--- src/rtl/mag_compare_sequencer.sv ---
// Multi-byte magnitude comparator that walks operands MSB-first through a shared
// external 8-bit comparator, stopping at the first differing byte.
module mag_compare_sequencer #(
    parameter int NBYTES = 4
) (
    input  logic                  clk,
    input  logic                  clr_n,
    input  logic                  start,
    input  logic                  signed_mode,
    input  logic [8*NBYTES-1:0]   a,
    input  logic [8*NBYTES-1:0]   b,
    output logic [7:0]            cmp_p,
    output logic [7:0]            cmp_q,
    output logic                  cmp_g_n,
    input  logic                  cmp_eq_n,
    input  logic                  cmp_gt_n,
    output logic                  busy,
    output logic                  done,
    output logic                  a_eq_b,
    output logic                  a_gt_b,
    output logic                  a_lt_b,
    output logic [3:0]            ncmp
);

    typedef enum logic [1:0] {
        IDLE,
        COMPARE,
        DONE
    } state_t;

    localparam logic [2:0] MSB_IDX = 3'(NBYTES - 1);

    state_t                    state;
    state_t                    state_next;
    logic [NBYTES-1:0][7:0]    a_q;
    logic [NBYTES-1:0][7:0]    b_q;
    logic                      signed_q;
    logic [2:0]                idx;
    logic                      accept;
    logic [7:0]                p_byte;
    logic [7:0]                q_byte;

    always_comb begin
        state_next = state;
        accept     = 1'b0;
        case (state)
            IDLE, DONE: begin
                if (start) begin
                    state_next = COMPARE;
                    accept     = 1'b1;
                end else begin
                    state_next = IDLE;
                end
            end
            COMPARE: begin
                if (cmp_eq_n || (idx == 3'd0)) begin
                    state_next = DONE;
                end
            end
            default: state_next = IDLE;
        endcase
    end

    // Byte select; in signed mode the MSB sign bits are flipped so an unsigned
    // byte compare orders two's-complement values correctly.
    always_comb begin
        p_byte = 8'h00;
        q_byte = 8'h00;
        for (int i = 0; i < NBYTES; i++) begin
            if (idx == 3'(i)) begin
                p_byte = a_q[i];
                q_byte = b_q[i];
            end
        end
        if (signed_q && (idx == MSB_IDX)) begin
            p_byte[7] = ~p_byte[7];
            q_byte[7] = ~q_byte[7];
        end
    end

    assign busy    = (state == COMPARE);
    assign done    = (state == DONE);
    assign cmp_g_n = ~busy;
    assign cmp_p   = busy ? p_byte : 8'h00;
    assign cmp_q   = busy ? q_byte : 8'h00;

    always_ff @(posedge clk or negedge clr_n) begin
        if (!clr_n) begin
            state    <= IDLE;
            a_q      <= '0;
            b_q      <= '0;
            signed_q <= 1'b0;
            idx      <= 3'd0;
            a_eq_b   <= 1'b0;
            a_gt_b   <= 1'b0;
            a_lt_b   <= 1'b0;
            ncmp     <= 4'd0;
        end else begin
            state <= state_next;
            if (accept) begin
                a_q      <= a;
                b_q      <= b;
                signed_q <= signed_mode;
                idx      <= MSB_IDX;
                a_eq_b   <= 1'b0;
                a_gt_b   <= 1'b0;
                a_lt_b   <= 1'b0;
                ncmp     <= 4'd0;
            end else if (state == COMPARE) begin
                ncmp <= ncmp + 4'd1;
                // eq_n has priority, so an illegal both-low response reads as equal
                if (cmp_eq_n) begin
                    a_gt_b <= ~cmp_gt_n;
                    a_lt_b <= cmp_gt_n;
                end else if (idx != 3'd0) begin
                    idx <= idx - 3'd1;
                end else begin
                    a_eq_b <= 1'b1;
                end
            end
        end
    end

endmodule

--- config.mk ---
export PLATFORM = asap7
export DESIGN_NAME = mag_compare_sequencer
export DESIGN_NICKNAME = d
export VERILOG_FILES = /design/src/rtl/mag_compare_sequencer.sv
export SDC_FILE = /design/constraint.sdc
export NUM_CORES = 1
export LEC_CHECK = 0
export BUFFER_PORTS_ARGS = -buffer_cell BUFx4_ASAP7_75t_R
export CAP_MARGIN = 10
export CELL_PAD_IN_SITES_DETAIL_PLACEMENT = 1
export CELL_PAD_IN_SITES_GLOBAL_PLACEMENT = 2
export CORE_AREA = 1 1 13.3 13.5
export CORNER = TC
export CTS_CLUSTER_DIAMETER = 50
export DETAILED_ROUTE_END_ITERATION = 16
export DIE_AREA = 0 0 14.3 14.5
export PLACE_DENSITY_LB_ADDON = 0.3
export SYNTH_ARGS = -nofsm -noshare
export SYNTH_HDL_FRONTEND = slang
export SYNTH_SLANG_ARGS = --single-unit
--- constraint.sdc ---
# times in ps, capacitances in fF
create_clock -name clk -period 329 [get_ports clk]
set_input_delay 16.45 -clock clk [delete_from_list [all_inputs] [get_ports clk]]
set_output_delay 16.45 -clock clk [all_outputs]
set_load 0.5 [all_outputs]
--- asap7_excerpts/config.mk ---
# Excerpt of asap7/config.mk
# The design's config.mk overrides what is set with ?=.
export DONT_USE_CELLS          = *x1p*_ASAP7* *xp*_ASAP7*
export DONT_USE_CELLS          += SDF* ICG*
export IO_PLACER_H             ?= M4
export IO_PLACER_V             ?= M5
export PLACE_DENSITY ?= 0.60
export MIN_ROUTING_LAYER       ?= M2
export MIN_CLK_ROUTING_LAYER   ?= M4
export MAX_ROUTING_LAYER       ?= M7
--- asap7_excerpts/tech.lef ---
# Excerpt of asap7/lef/asap7_tech_1x_201209.lef
LAYER M2
  TYPE ROUTING ;
  DIRECTION HORIZONTAL ;
  WIDTH 0.018 ;
  PITCH 0.045 0.036 ;
END M2
LAYER M3
  TYPE ROUTING ;
  DIRECTION VERTICAL ;
  PITCH 0.036 ;
  WIDTH 0.018 ;
END M3
LAYER M4
  TYPE ROUTING ;
  DIRECTION HORIZONTAL ;
  PITCH 0.048 ;
  WIDTH 0.024 ;
END M4
LAYER M5
  TYPE ROUTING ;
  DIRECTION VERTICAL ;
  PITCH 0.048 ;
  WIDTH 0.024 ;
END M5
LAYER M6
  TYPE ROUTING ;
  DIRECTION HORIZONTAL ;
  PITCH 0.064 ;
  WIDTH 0.032 ;
END M6
LAYER M7
  TYPE ROUTING ;
  DIRECTION VERTICAL ;
  PITCH 0.064 ;
  WIDTH 0.032 ;
  TYPE ROUTING ;
  DIRECTION VERTICAL ;
END M7
# Excerpt of asap7/lef/asap7sc7p5t_28_R_1x_220121a.lef
SITE asap7sc7p5t
  CLASS CORE ;
  SIZE 0.054 BY 0.270 ;
END asap7sc7p5t
--- asap7_excerpts/setRC.tcl ---
# Excerpt of asap7/setRC.tcl
# kohm/um and fF/um, for estimates until the routed wires are extracted.
set_layer_rc -layer M2 -resistance 4.62311E-02 -capacitance 1.84542E-01
set_layer_rc -layer M3 -resistance 3.63251E-02 -capacitance 1.53955E-01
set_layer_rc -layer M4 -resistance 2.03083E-02 -capacitance 1.89434E-01
set_layer_rc -layer M5 -resistance 1.93005E-02 -capacitance 1.71593E-01
set_layer_rc -layer M6 -resistance 1.18619E-02 -capacitance 1.76146E-01
set_layer_rc -layer M7 -resistance 1.25311E-02 -capacitance 1.47030E-01
set_wire_rc -signal -resistance 3.23151E-02 -capacitance 1.73323E-01
set_wire_rc -clock -resistance 5.13971E-02 -capacitance 1.44549E-01
--- asap7_excerpts/cells.lib ---
/* Excerpt of the cell library that the flow read, with its values unchanged. Cells: for some kinds
   of gate, the type with the most total area after synthesis. It also covers part of the worst
   setup path after layout. Some of that path's arcs have their delay table, with only the index
   points near the path's slews and loads. Of an arc's conditions, only those that set its delay on
   the path are kept. Further tables are examples, with their first few index points only. All files
   have the units and conditions of the first. Everything else is left out. */
/* asap7/lib/NLDM/asap7sc7p5t_AO_RVT_TT_nldm_211120.lib.gz */
library (asap7sc7p5t_AO_RVT_TT_nldm_211120) {
  delay_model : table_lookup;
  capacitive_load_unit (1,ff);
  leakage_power_unit : "1pW";
  time_unit : "1ps";
  voltage_unit : "1V";
  nom_temperature : 25;
  nom_voltage : 0.7;
  operating_conditions (PVT_0P7V_25C) {
    process : 1;
    temperature : 25;
    voltage : 0.7;
  }
  lu_table_template (delay_template_7x7_x1) {
    variable_1 : input_net_transition;
    variable_2 : total_output_net_capacitance;
  }
  cell (AO21x1_ASAP7_75t_R) {
    area : 0.08748;
    leakage_power () {
      value : 121.333;
    }
    pin (Y) {
      direction : output;
      function : "(A1 * A2) + (B)";
    }
    pin (A1) {
      direction : input;
      capacitance : 0.556025;
      rise_capacitance : 0.556025;
      fall_capacitance : 0.547479;
    }
    pin (A2) {
      direction : input;
      capacitance : 0.57002;
      rise_capacitance : 0.57002;
      fall_capacitance : 0.56961;
    }
    pin (B) {
      direction : input;
      capacitance : 0.570737;
      rise_capacitance : 0.56451;
      fall_capacitance : 0.570737;
    }
  }
  cell (AO21x2_ASAP7_75t_R) {
    area : 0.10206;
    pin (Y) {
      direction : output;
      function : "(A1 * A2) + (B)";
      timing () {
        related_pin : "B";
        timing_sense : positive_unate;
        timing_type : combinational;
        when : "(!A1 * A2)";
        cell_rise (delay_template_7x7_x1) {
          index_1 ("10, 20, 40");
          index_2 ("1.44, 2.88, 5.76");
          values ( \
            "17.4474, 20.7418, 26.7015", \
            "20.6927, 23.9607, 29.9539", \
            "25.7721, 29.0122, 35.1681" \
          );
        }
      }
    }
    pin (A1) {
      direction : input;
      capacitance : 0.556339;
      rise_capacitance : 0.556339;
      fall_capacitance : 0.548766;
    }
    pin (A2) {
      direction : input;
      capacitance : 0.5718;
      rise_capacitance : 0.5718;
      fall_capacitance : 0.571398;
    }
    pin (B) {
      direction : input;
      capacitance : 0.572446;
      rise_capacitance : 0.565206;
      fall_capacitance : 0.572446;
    }
  }
}
/* asap7/lib/NLDM/asap7sc7p5t_INVBUF_RVT_TT_nldm_220122.lib.gz */
library (asap7sc7p5t_INVBUF_RVT_TT_nldm_211120) {
  lu_table_template (delay_template_7x7_x1) {
    variable_1 : input_net_transition;
    variable_2 : total_output_net_capacitance;
  }
  cell (BUFx4_ASAP7_75t_R) {
    area : 0.10206;
    pin (Y) {
      direction : output;
      function : "A";
      timing () {
        related_pin : "A";
        timing_sense : positive_unate;
        timing_type : combinational;
        cell_rise (delay_template_7x7_x1) {
          index_1 ("10, 20");
          index_2 ("2.88, 5.76");
          values ( \
            "25.4088, 29.4016", \
            "28.9771, 32.7854" \
          );
        }
      }
    }
    pin (A) {
      direction : input;
      capacitance : 0.538751;
      rise_capacitance : 0.538751;
      fall_capacitance : 0.538594;
    }
  }
  cell (INVx4_ASAP7_75t_R) {
    area : 0.08748;
    pin (Y) {
      direction : output;
      function : "!A";
      timing () {
        related_pin : "A";
        timing_sense : negative_unate;
        timing_type : combinational;
        cell_rise (delay_template_7x7_x1) {
          index_1 ("10, 20, 40, 80");
          index_2 ("2.88, 5.76, 11.52, 23.04, 46.08");
          values ( \
            "8.37148, 11.3026, 17.0486, 28.6026, 51.5135", \
            "11.1416, 14.9496, 20.9625, 32.5006, 55.386", \
            "14.9641, 20.2065, 28.0286, 40.0879, 62.8896", \
            "20.1329, 27.3178, 38.2356, 54.0581, 77.8081" \
          );
        }
      }
    }
    pin (A) {
      direction : input;
      capacitance : 2.33645;
      rise_capacitance : 2.3361;
      fall_capacitance : 2.33645;
    }
  }
}
/* asap7/lib/NLDM/asap7sc7p5t_OA_RVT_TT_nldm_211120.lib.gz */
library (asap7sc7p5t_OA_RVT_TT_nldm_211120) {
  cell (OA211x2_ASAP7_75t_R) {
    area : 0.11664;
    leakage_power () {
      value : 158.446;
    }
    pin (Y) {
      direction : output;
      function : "(A1 * B * C) + (A2 * B * C)";
    }
    pin (A1) {
      direction : input;
      capacitance : 0.488092;
      rise_capacitance : 0.483123;
      fall_capacitance : 0.488092;
    }
    pin (A2) {
      direction : input;
      capacitance : 0.516908;
      rise_capacitance : 0.516651;
      fall_capacitance : 0.516908;
    }
    pin (B) {
      direction : input;
      capacitance : 0.393812;
      rise_capacitance : 0.393812;
      fall_capacitance : 0.387549;
    }
    pin (C) {
      direction : input;
      capacitance : 0.404454;
      rise_capacitance : 0.404454;
      fall_capacitance : 0.395856;
    }
  }
}
/* asap7/lib/NLDM/asap7sc7p5t_SEQ_RVT_TT_nldm_220123.lib */
library (asap7sc7p5t_SEQ_RVT_TT_nldm_220123) {
  lu_table_template (delay_template_7x7) {
    variable_1 : input_net_transition;
    variable_2 : total_output_net_capacitance;
  }
  power_lut_template (passive_power_template_7x1) {
    variable_1 : input_transition_time;
  }
  cell (DFFASRHQNx1_ASAP7_75t_R) {
    area : 0.37908;
    leakage_power () {
      value : 288.555;
    }
    pin (QN) {
      direction : output;
      function : "IQN";
      timing () {
        related_pin : "CLK";
        timing_sense : non_unate;
        timing_type : rising_edge;
        cell_fall (delay_template_7x7) {
          index_1 ("20, 40");
          index_2 ("2.88, 5.76");
          values ( \
            "72.3062, 85.7377", \
            "77.9739, 91.4094" \
          );
        }
      }
    }
    pin (CLK) {
      direction : input;
      capacitance : 0.462899;
      rise_capacitance : 0.462899;
      fall_capacitance : 0.461096;
      internal_power () {
        when : "(!D * !RESETN * !SETN * !QN)";
        rise_power (passive_power_template_7x1) {
          index_1 ("5, 10, 20");
          values ( \
            "0.267014, 0.264108, 0.259228" \
          );
        }
      }
    }
    pin (D) {
      direction : input;
      capacitance : 0.561679;
      rise_capacitance : 0.561679;
      fall_capacitance : 0.558755;
    }
    pin (RESETN) {
      direction : input;
      capacitance : 0.73979;
      rise_capacitance : 0.73979;
      fall_capacitance : 0.737324;
    }
    pin (SETN) {
      direction : input;
      capacitance : 1.07945;
      rise_capacitance : 1.07724;
      fall_capacitance : 1.07945;
    }
    ff (IQN,IQNN) {
      clear : "!SETN";
      clocked_on : "CLK";
      next_state : "!D";
      preset : "!RESETN";
    }
  }
}
/* asap7/lib/NLDM/asap7sc7p5t_SIMPLE_RVT_TT_nldm_211120.lib.gz */
library (asap7sc7p5t_SIMPLE_RVT_TT_nldm_211120) {
  lu_table_template (delay_template_7x7_x1) {
    variable_1 : input_net_transition;
    variable_2 : total_output_net_capacitance;
  }
  cell (AND5x1_ASAP7_75t_R) {
    area : 0.11664;
    pin (Y) {
      direction : output;
      function : "(A * B * C * D * E)";
      timing () {
        related_pin : "C";
        timing_sense : positive_unate;
        timing_type : combinational;
        cell_rise (delay_template_7x7_x1) {
          index_1 ("40, 80");
          index_2 ("5.76, 11.52");
          values ( \
            "65.6967, 89.2544", \
            "71.9429, 95.6734" \
          );
        }
      }
    }
    pin (A) {
      direction : input;
      capacitance : 0.515454;
      rise_capacitance : 0.513543;
      fall_capacitance : 0.515454;
    }
    pin (B) {
      direction : input;
      capacitance : 0.467662;
      rise_capacitance : 0.467662;
      fall_capacitance : 0.45698;
    }
    pin (C) {
      direction : input;
      capacitance : 0.466734;
      rise_capacitance : 0.466734;
      fall_capacitance : 0.454886;
    }
    pin (D) {
      direction : input;
      capacitance : 0.468173;
      rise_capacitance : 0.468173;
      fall_capacitance : 0.455267;
    }
    pin (E) {
      direction : input;
      capacitance : 0.505024;
      rise_capacitance : 0.505024;
      fall_capacitance : 0.491115;
    }
  }
  cell (NAND2x1_ASAP7_75t_R) {
    area : 0.08748;
    leakage_power () {
      value : 91.2355;
    }
    pin (Y) {
      direction : output;
      function : "(!A) + (!B)";
    }
    pin (A) {
      direction : input;
      capacitance : 0.990183;
      rise_capacitance : 0.990183;
      fall_capacitance : 0.953971;
    }
    pin (B) {
      direction : input;
      capacitance : 0.990331;
      rise_capacitance : 0.988843;
      fall_capacitance : 0.990331;
    }
  }
  cell (NAND2x2_ASAP7_75t_R) {
    area : 0.1458;
    pin (Y) {
      direction : output;
      function : "(!A) + (!B)";
      timing () {
        related_pin : "A";
        timing_sense : negative_unate;
        timing_type : combinational;
        cell_fall (delay_template_7x7_x1) {
          index_1 ("20, 40");
          index_2 ("2.88, 5.76, 11.52");
          values ( \
            "13.0343, 17.5274, 25.8367", \
            "16.1821, 21.4643, 30.6183" \
          );
        }
      }
    }
    pin (A) {
      direction : input;
      capacitance : 1.92205;
      rise_capacitance : 1.92205;
      fall_capacitance : 1.84754;
    }
    pin (B) {
      direction : input;
      capacitance : 2.03952;
      rise_capacitance : 2.03814;
      fall_capacitance : 2.03952;
    }
  }
  cell (NOR2x1_ASAP7_75t_R) {
    area : 0.08748;
    leakage_power () {
      value : 82.0628;
    }
    pin (Y) {
      direction : output;
      function : "(!A * !B)";
    }
    pin (A) {
      direction : input;
      capacitance : 1.00136;
      rise_capacitance : 0.963743;
      fall_capacitance : 1.00136;
    }
    pin (B) {
      direction : input;
      capacitance : 1.01718;
      rise_capacitance : 1.01718;
      fall_capacitance : 1.01471;
    }
  }
}
[Cells and area after synthesis, for the excerpt's cell types]
Instances and area
  DFFASRHQNx1: number 77, area 29.189 sq um
  AO21x1: number 71, area 6.211 sq um
  NOR2x1: number 70, area 6.124 sq um
  OA211x2: number 27, area 3.149 sq um
  NAND2x1: number 35, area 3.062 sq um
  NAND2x2: number 3, area 0.437 sq um
  AND5x1: number 3, area 0.350 sq um
  AO21x2: number 2, area 0.204 sq um
  INVx4: number 2, area 0.175 sq um
  types not in the excerpt (22): number 110, area 10.046 sq um
  total: number 400, area 58.947 sq um

[Cell delays on the worst setup path of the routed design]
With extracted wires. A load is pins plus wire; the timer also models wire resistance, so a delay can differ from the table's value at that load.
Start of the path
  kind: reg-to-output
  launch clock arrival: 63.3 ps
Arc by arc
  DFFASRHQNx1: pins CLK->QN, transitions rise->fall, wire delay to the input 0.0 ps, slew at the input 23.7 ps, fanout 3, load capacitance 3.94 fF, arc delay 78.1 ps, arrival at the output 141.4 ps
  INVx4: pins A->Y, transitions fall->rise, wire delay to the input 0.5 ps, slew at the input 46.8 ps, fanout 5, load capacitance 4.62 fF, arc delay 19.1 ps, arrival at the output 161.0 ps
  NAND2x2: pins A->Y, transitions rise->fall, wire delay to the input 0.2 ps, slew at the input 22.8 ps, fanout 6, load capacitance 7.25 fF, arc delay 19.9 ps, arrival at the output 181.1 ps
  INVx4: pins A->Y, transitions fall->rise, wire delay to the input 0.9 ps, slew at the input 38.9 ps, fanout 18, load capacitance 13.86 fF, arc delay 28.5 ps, arrival at the output 210.6 ps
  AND5x1: pins C->Y, transitions rise->rise, wire delay to the input 2.8 ps, slew at the input 41.6 ps, fanout 1, load capacitance 0.61 fF, arc delay 44.9 ps, arrival at the output 258.2 ps
  AO21x2: pins B->Y, transitions rise->rise, wire delay to the input 0.0 ps, slew at the input 16.4 ps, fanout 1, load capacitance 0.97 fF, arc delay 18.4 ps, arrival at the output 276.7 ps
  BUFx4: pins A->Y, transitions rise->rise, wire delay to the input 0.1 ps, slew at the input 10.2 ps, fanout 1, load capacitance 0.68 fF, arc delay 22.4 ps, arrival at the output 299.3 ps
At the end point
  arrival time: 299.3 ps
  required time: 312.5 ps
  setup slack: 13.2 ps

==> flow_metrics.env <==
export IMPL_synthTopCellsByArea="DFFASRHQNx1 (50%), AO21x1 (11%), NOR2x1 (10%)"
export IMPL_globalRouteOverflowTotal=0
export IMPL_cts_sinks=77
export IMPL_fin_cells=798
export IMPL_outcome="finished, final reports clean"
export IMPL_yosysTopAreaCell="DFFASRHQNx1"
export IMPL_critical_path_slowest_cell="DFFASRHQNx1"
export IMPL_dp_cells=643
export IMPL_clock_path_buffers=2
export IMPL_insertion_delay_ps=63
export IMPL_fin_ws_ps=13.24
export IMPL_root_buffer="BUFx4"
export IMPL_timing_critical_path_cells="INVx4 -> NAND2x2 -> INVx4 -> AND5x1 -> AO21x2 -> BUFx4"
export IMPL_tns_ps=0
export IMPL_ant_nets=0
export IMPL_place_gp_congestion=0.5531
export IMPL_path_buf_inv=3
export IMPL_ys_ff_latch=77
export IMPL_rr_endpoint="b_q[5]"
export IMPL_crit_top_cell="INVx4"
export IMPL_routed_wl_m4_um=96
export IMPL_grt_max_degree=78
export IMPL_cts_max_level=3
export IMPL_vias_per_cell=6.016
export IMPL_start_util_pct=38.72
export IMPL_p_per_area_nw_per_um2=12110
export IMPL_fp_coreArea_um2=152.2
export IMPL_syn_mean_instance_area_um2=0.1474
export IMPL_hold_violations=0
export IMPL_drive_gt1_share_pct=45.04
export IMPL_ys_types=31
export IMPL_grt_pass1_wl_um=2388
export IMPL_netlist_area_leader_share_pct=49.52
export IMPL_route_detailed_drc=0
export IMPL_die_h_um=14.50
export IMPL_final_util_pct=55.39
export IMPL_finalCriticalPeriod_ps=315.8
export IMPL_rows=46
export IMPL_slew_limit_headroom_pct=41.01
export IMPL_grt_pass1_vias=4931
export IMPL_start_kind="flip-flop"
export IMPL_setup_viol=0
export IMPL_syn_to_final_growth_pct=43.06
export IMPL_path_depth=6
export IMPL_drt_first_iter_violations=121
export IMPL_fin_area_um2=84.33
export IMPL_rsz0062_at_grt="no"
export IMPL_hold_ws_ps=0.4359
export IMPL_wl_um=1487
export IMPL_critical_path_top_delay_family="flip-flops"
export IMPL_reg2reg_from="state[0]"
export IMPL_die_area_um2=207.4
export IMPL_clk_pin_slew_ps=24
export IMPL_fmax_ghz=3.167
export IMPL_fin_nets=772
export IMPL_maxCapViolCount=0
export IMPL_hold_class="input port to asynchronous set/reset pin"
export IMPL_postPlaceCellArea_um2=72.14
export IMPL_worst_slew_pin_slew_ps=188.8
export IMPL_power_leakage_nw=61.28
export IMPL_worst_clock_skew_ps=4.027
export IMPL_r2r_slack_ps=45
export IMPL_fin_total_pwr_mw=1.021
export IMPL_cts_tree="done"
export IMPL_m2Wirelength_um=556
export IMPL_required_ps=313
export IMPL_fin_crit_sh_pct=95.98
export IMPL_drt_pass1_iter_count=4
export IMPL_antenna_cells=0
export IMPL_vias=4801
export IMPL_worst_ep_arrival_time_ps=299
export IMPL_syn_inst=400
export IMPL_routedWlPerCell_um=1.863
export IMPL_cts_made_buffers=9
export IMPL_worst_path_max_fanout=18
export IMPL_cp_end_kind="output pin"
export IMPL_syn_cell_area_um2=58.95
export IMPL_wl_m3_um=761
export IMPL_dpl_hpwl_um=938
export IMPL_peakVddDrop_mv=3.504
export IMPL_reg2reg_depth=5
export IMPL_grt_usage_pct=8.998
export IMPL_ys_warn_count=1
export IMPL_final_max_slew_viol_count=0
export IMPL_ioPinCount=96
export IMPL_max_stage_delay_ps=78
export IMPL_ys_seq_area_share_pct=49.52
export IMPL_fp_dieW_um=14.30
export IMPL_pre_cts_slack_ps=71.74
export IMPL_port_buffers=95
export IMPL_worstSetupPathType="flip-flop to output pin"
==> sequential cells by signal (all words and copies together), names as in the netlist <==
register	count
ncmp	4
a_gt_b	1
signed_q	1
b_q	32
a_lt_b	1
a_eq_b	1
idx	3
a_q	32
state	2
==> routing by layer <==
layer	vias to the layer above	share of wire [%]	track usage, %
M4	75	6.5	2.754
M6	0	0	0
M3	219	51	19.27
M2	2665	37	18.06
M5	0	4.9	3.731
M7	-	0	0
M1	1842	-	-
==> worst max path at each step <==
stage          slack, ps        to     start
6_report              13  cmp_q[7]  state[0]
4_1_cts                2  cmp_q[6]    idx[0]
2_1_floorplan        118  cmp_p[6]    idx[1]
3_3_place_gp          77  cmp_q[1]    idx[0]
5_1_grt             0.07  cmp_q[6]    idx[1]
3_5_place_dp          72   b_q[12]  state[0]
==> where the power goes <==
part / internal, mW / switching [mW] / total, mW
sequential: 0.330 / 0.0619 / 0.392
clock: 0.0935 / 0.0913 / 0.185
combinational: 0.247 / 0.197 / 0.444
total: 0.671 / 0.350 / 1.02
==> layout by cell type, fill, tap and decap left out, drive strengths merged <==
| cell | n |
|---|---|
| AND2 | 5 |
| AND3 | 2 |
| AND4 | 2 |
| AND5 | 3 |
| AO21 | 73 |
| AO32 | 2 |
| AOI21 | 4 |
| AOI211 | 1 |
| BUF | 255 |
| DFFASRHQN | 77 |
| INV | 42 |
| NAND2 | 38 |
| NOR2 | 70 |
| OA21 | 17 |
| OA211 | 27 |
| OAI21 | 3 |
| OAI22 | 1 |
| OR3 | 5 |
| TIEHI | 77 |
| XNOR2 | 2 |
==> repair_timing <==
action | 4_1_cts | 5_1_grt
resized for setup | 0 | 4
setup endpoints to repair | 0 | 16
endpoints found under the hold margin | 146 | 72
setup buffers | 0 | 4
hold buffers | 132 | 2
==> cells by family (layout without fill, tap and decap cells) <==
| logic type | Yosys count | count (layout) | synth area share (%) |
|---|---|---|---|
| buffers and inverters | 67 | 297 | 9.003 |
| other | 1 | 77 | 0.07420 |
| flip-flops | 77 | 77 | 49.52 |
| AND/OR/NAND/NOR | 125 | 125 | 19.37 |
| AO/OA/AOI/OAI | 128 | 128 | 21.49 |
| XOR/XNOR | 2 | 2 | 0.5442 |
==> final cells by class <==
class	count	area [µm²]
repair buffers	240	20.92
inverters	42	2.041
fillers	1131	67.91
tie cells	77	3.368
clock buffers	15	1.720
well taps	92	2.683
multi-input cells	255	24.41
flip-flops and latches	77	29.19
==> synth_stat cells <==
| cell type | n |
|---|---|
| OA21x2 | 17 |
| INVx1 | 36 |
| OAI22x1 | 1 |
| TIEHIx1 | 1 |
| AO21x2 | 2 |
| BUFx3 | 12 |
| OR3x1 | 4 |
| XNOR2x2 | 2 |
| NAND2x2 | 3 |
| OR3x2 | 1 |
| AOI21x1 | 4 |
| AO21x1 | 71 |
| INVx3 | 2 |
| AND2x4 | 3 |
| INVx2 | 2 |
| OAI21x1 | 3 |
| NOR2x1 | 70 |
| OA211x2 | 27 |
| BUFx4f | 3 |
| AND4x1 | 2 |
| BUFx12f | 5 |
| DFFASRHQNx1 | 77 |
| AND2x2 | 2 |
| AND3x1 | 2 |
| BUFx2 | 2 |
| AOI211x1 | 1 |
| BUFx6f | 3 |
| AND5x1 | 3 |
| INVx4 | 2 |
| AO32x1 | 2 |
| NAND2x1 | 35 |
No activity file was read; power rests on OpenSTA's default activity.
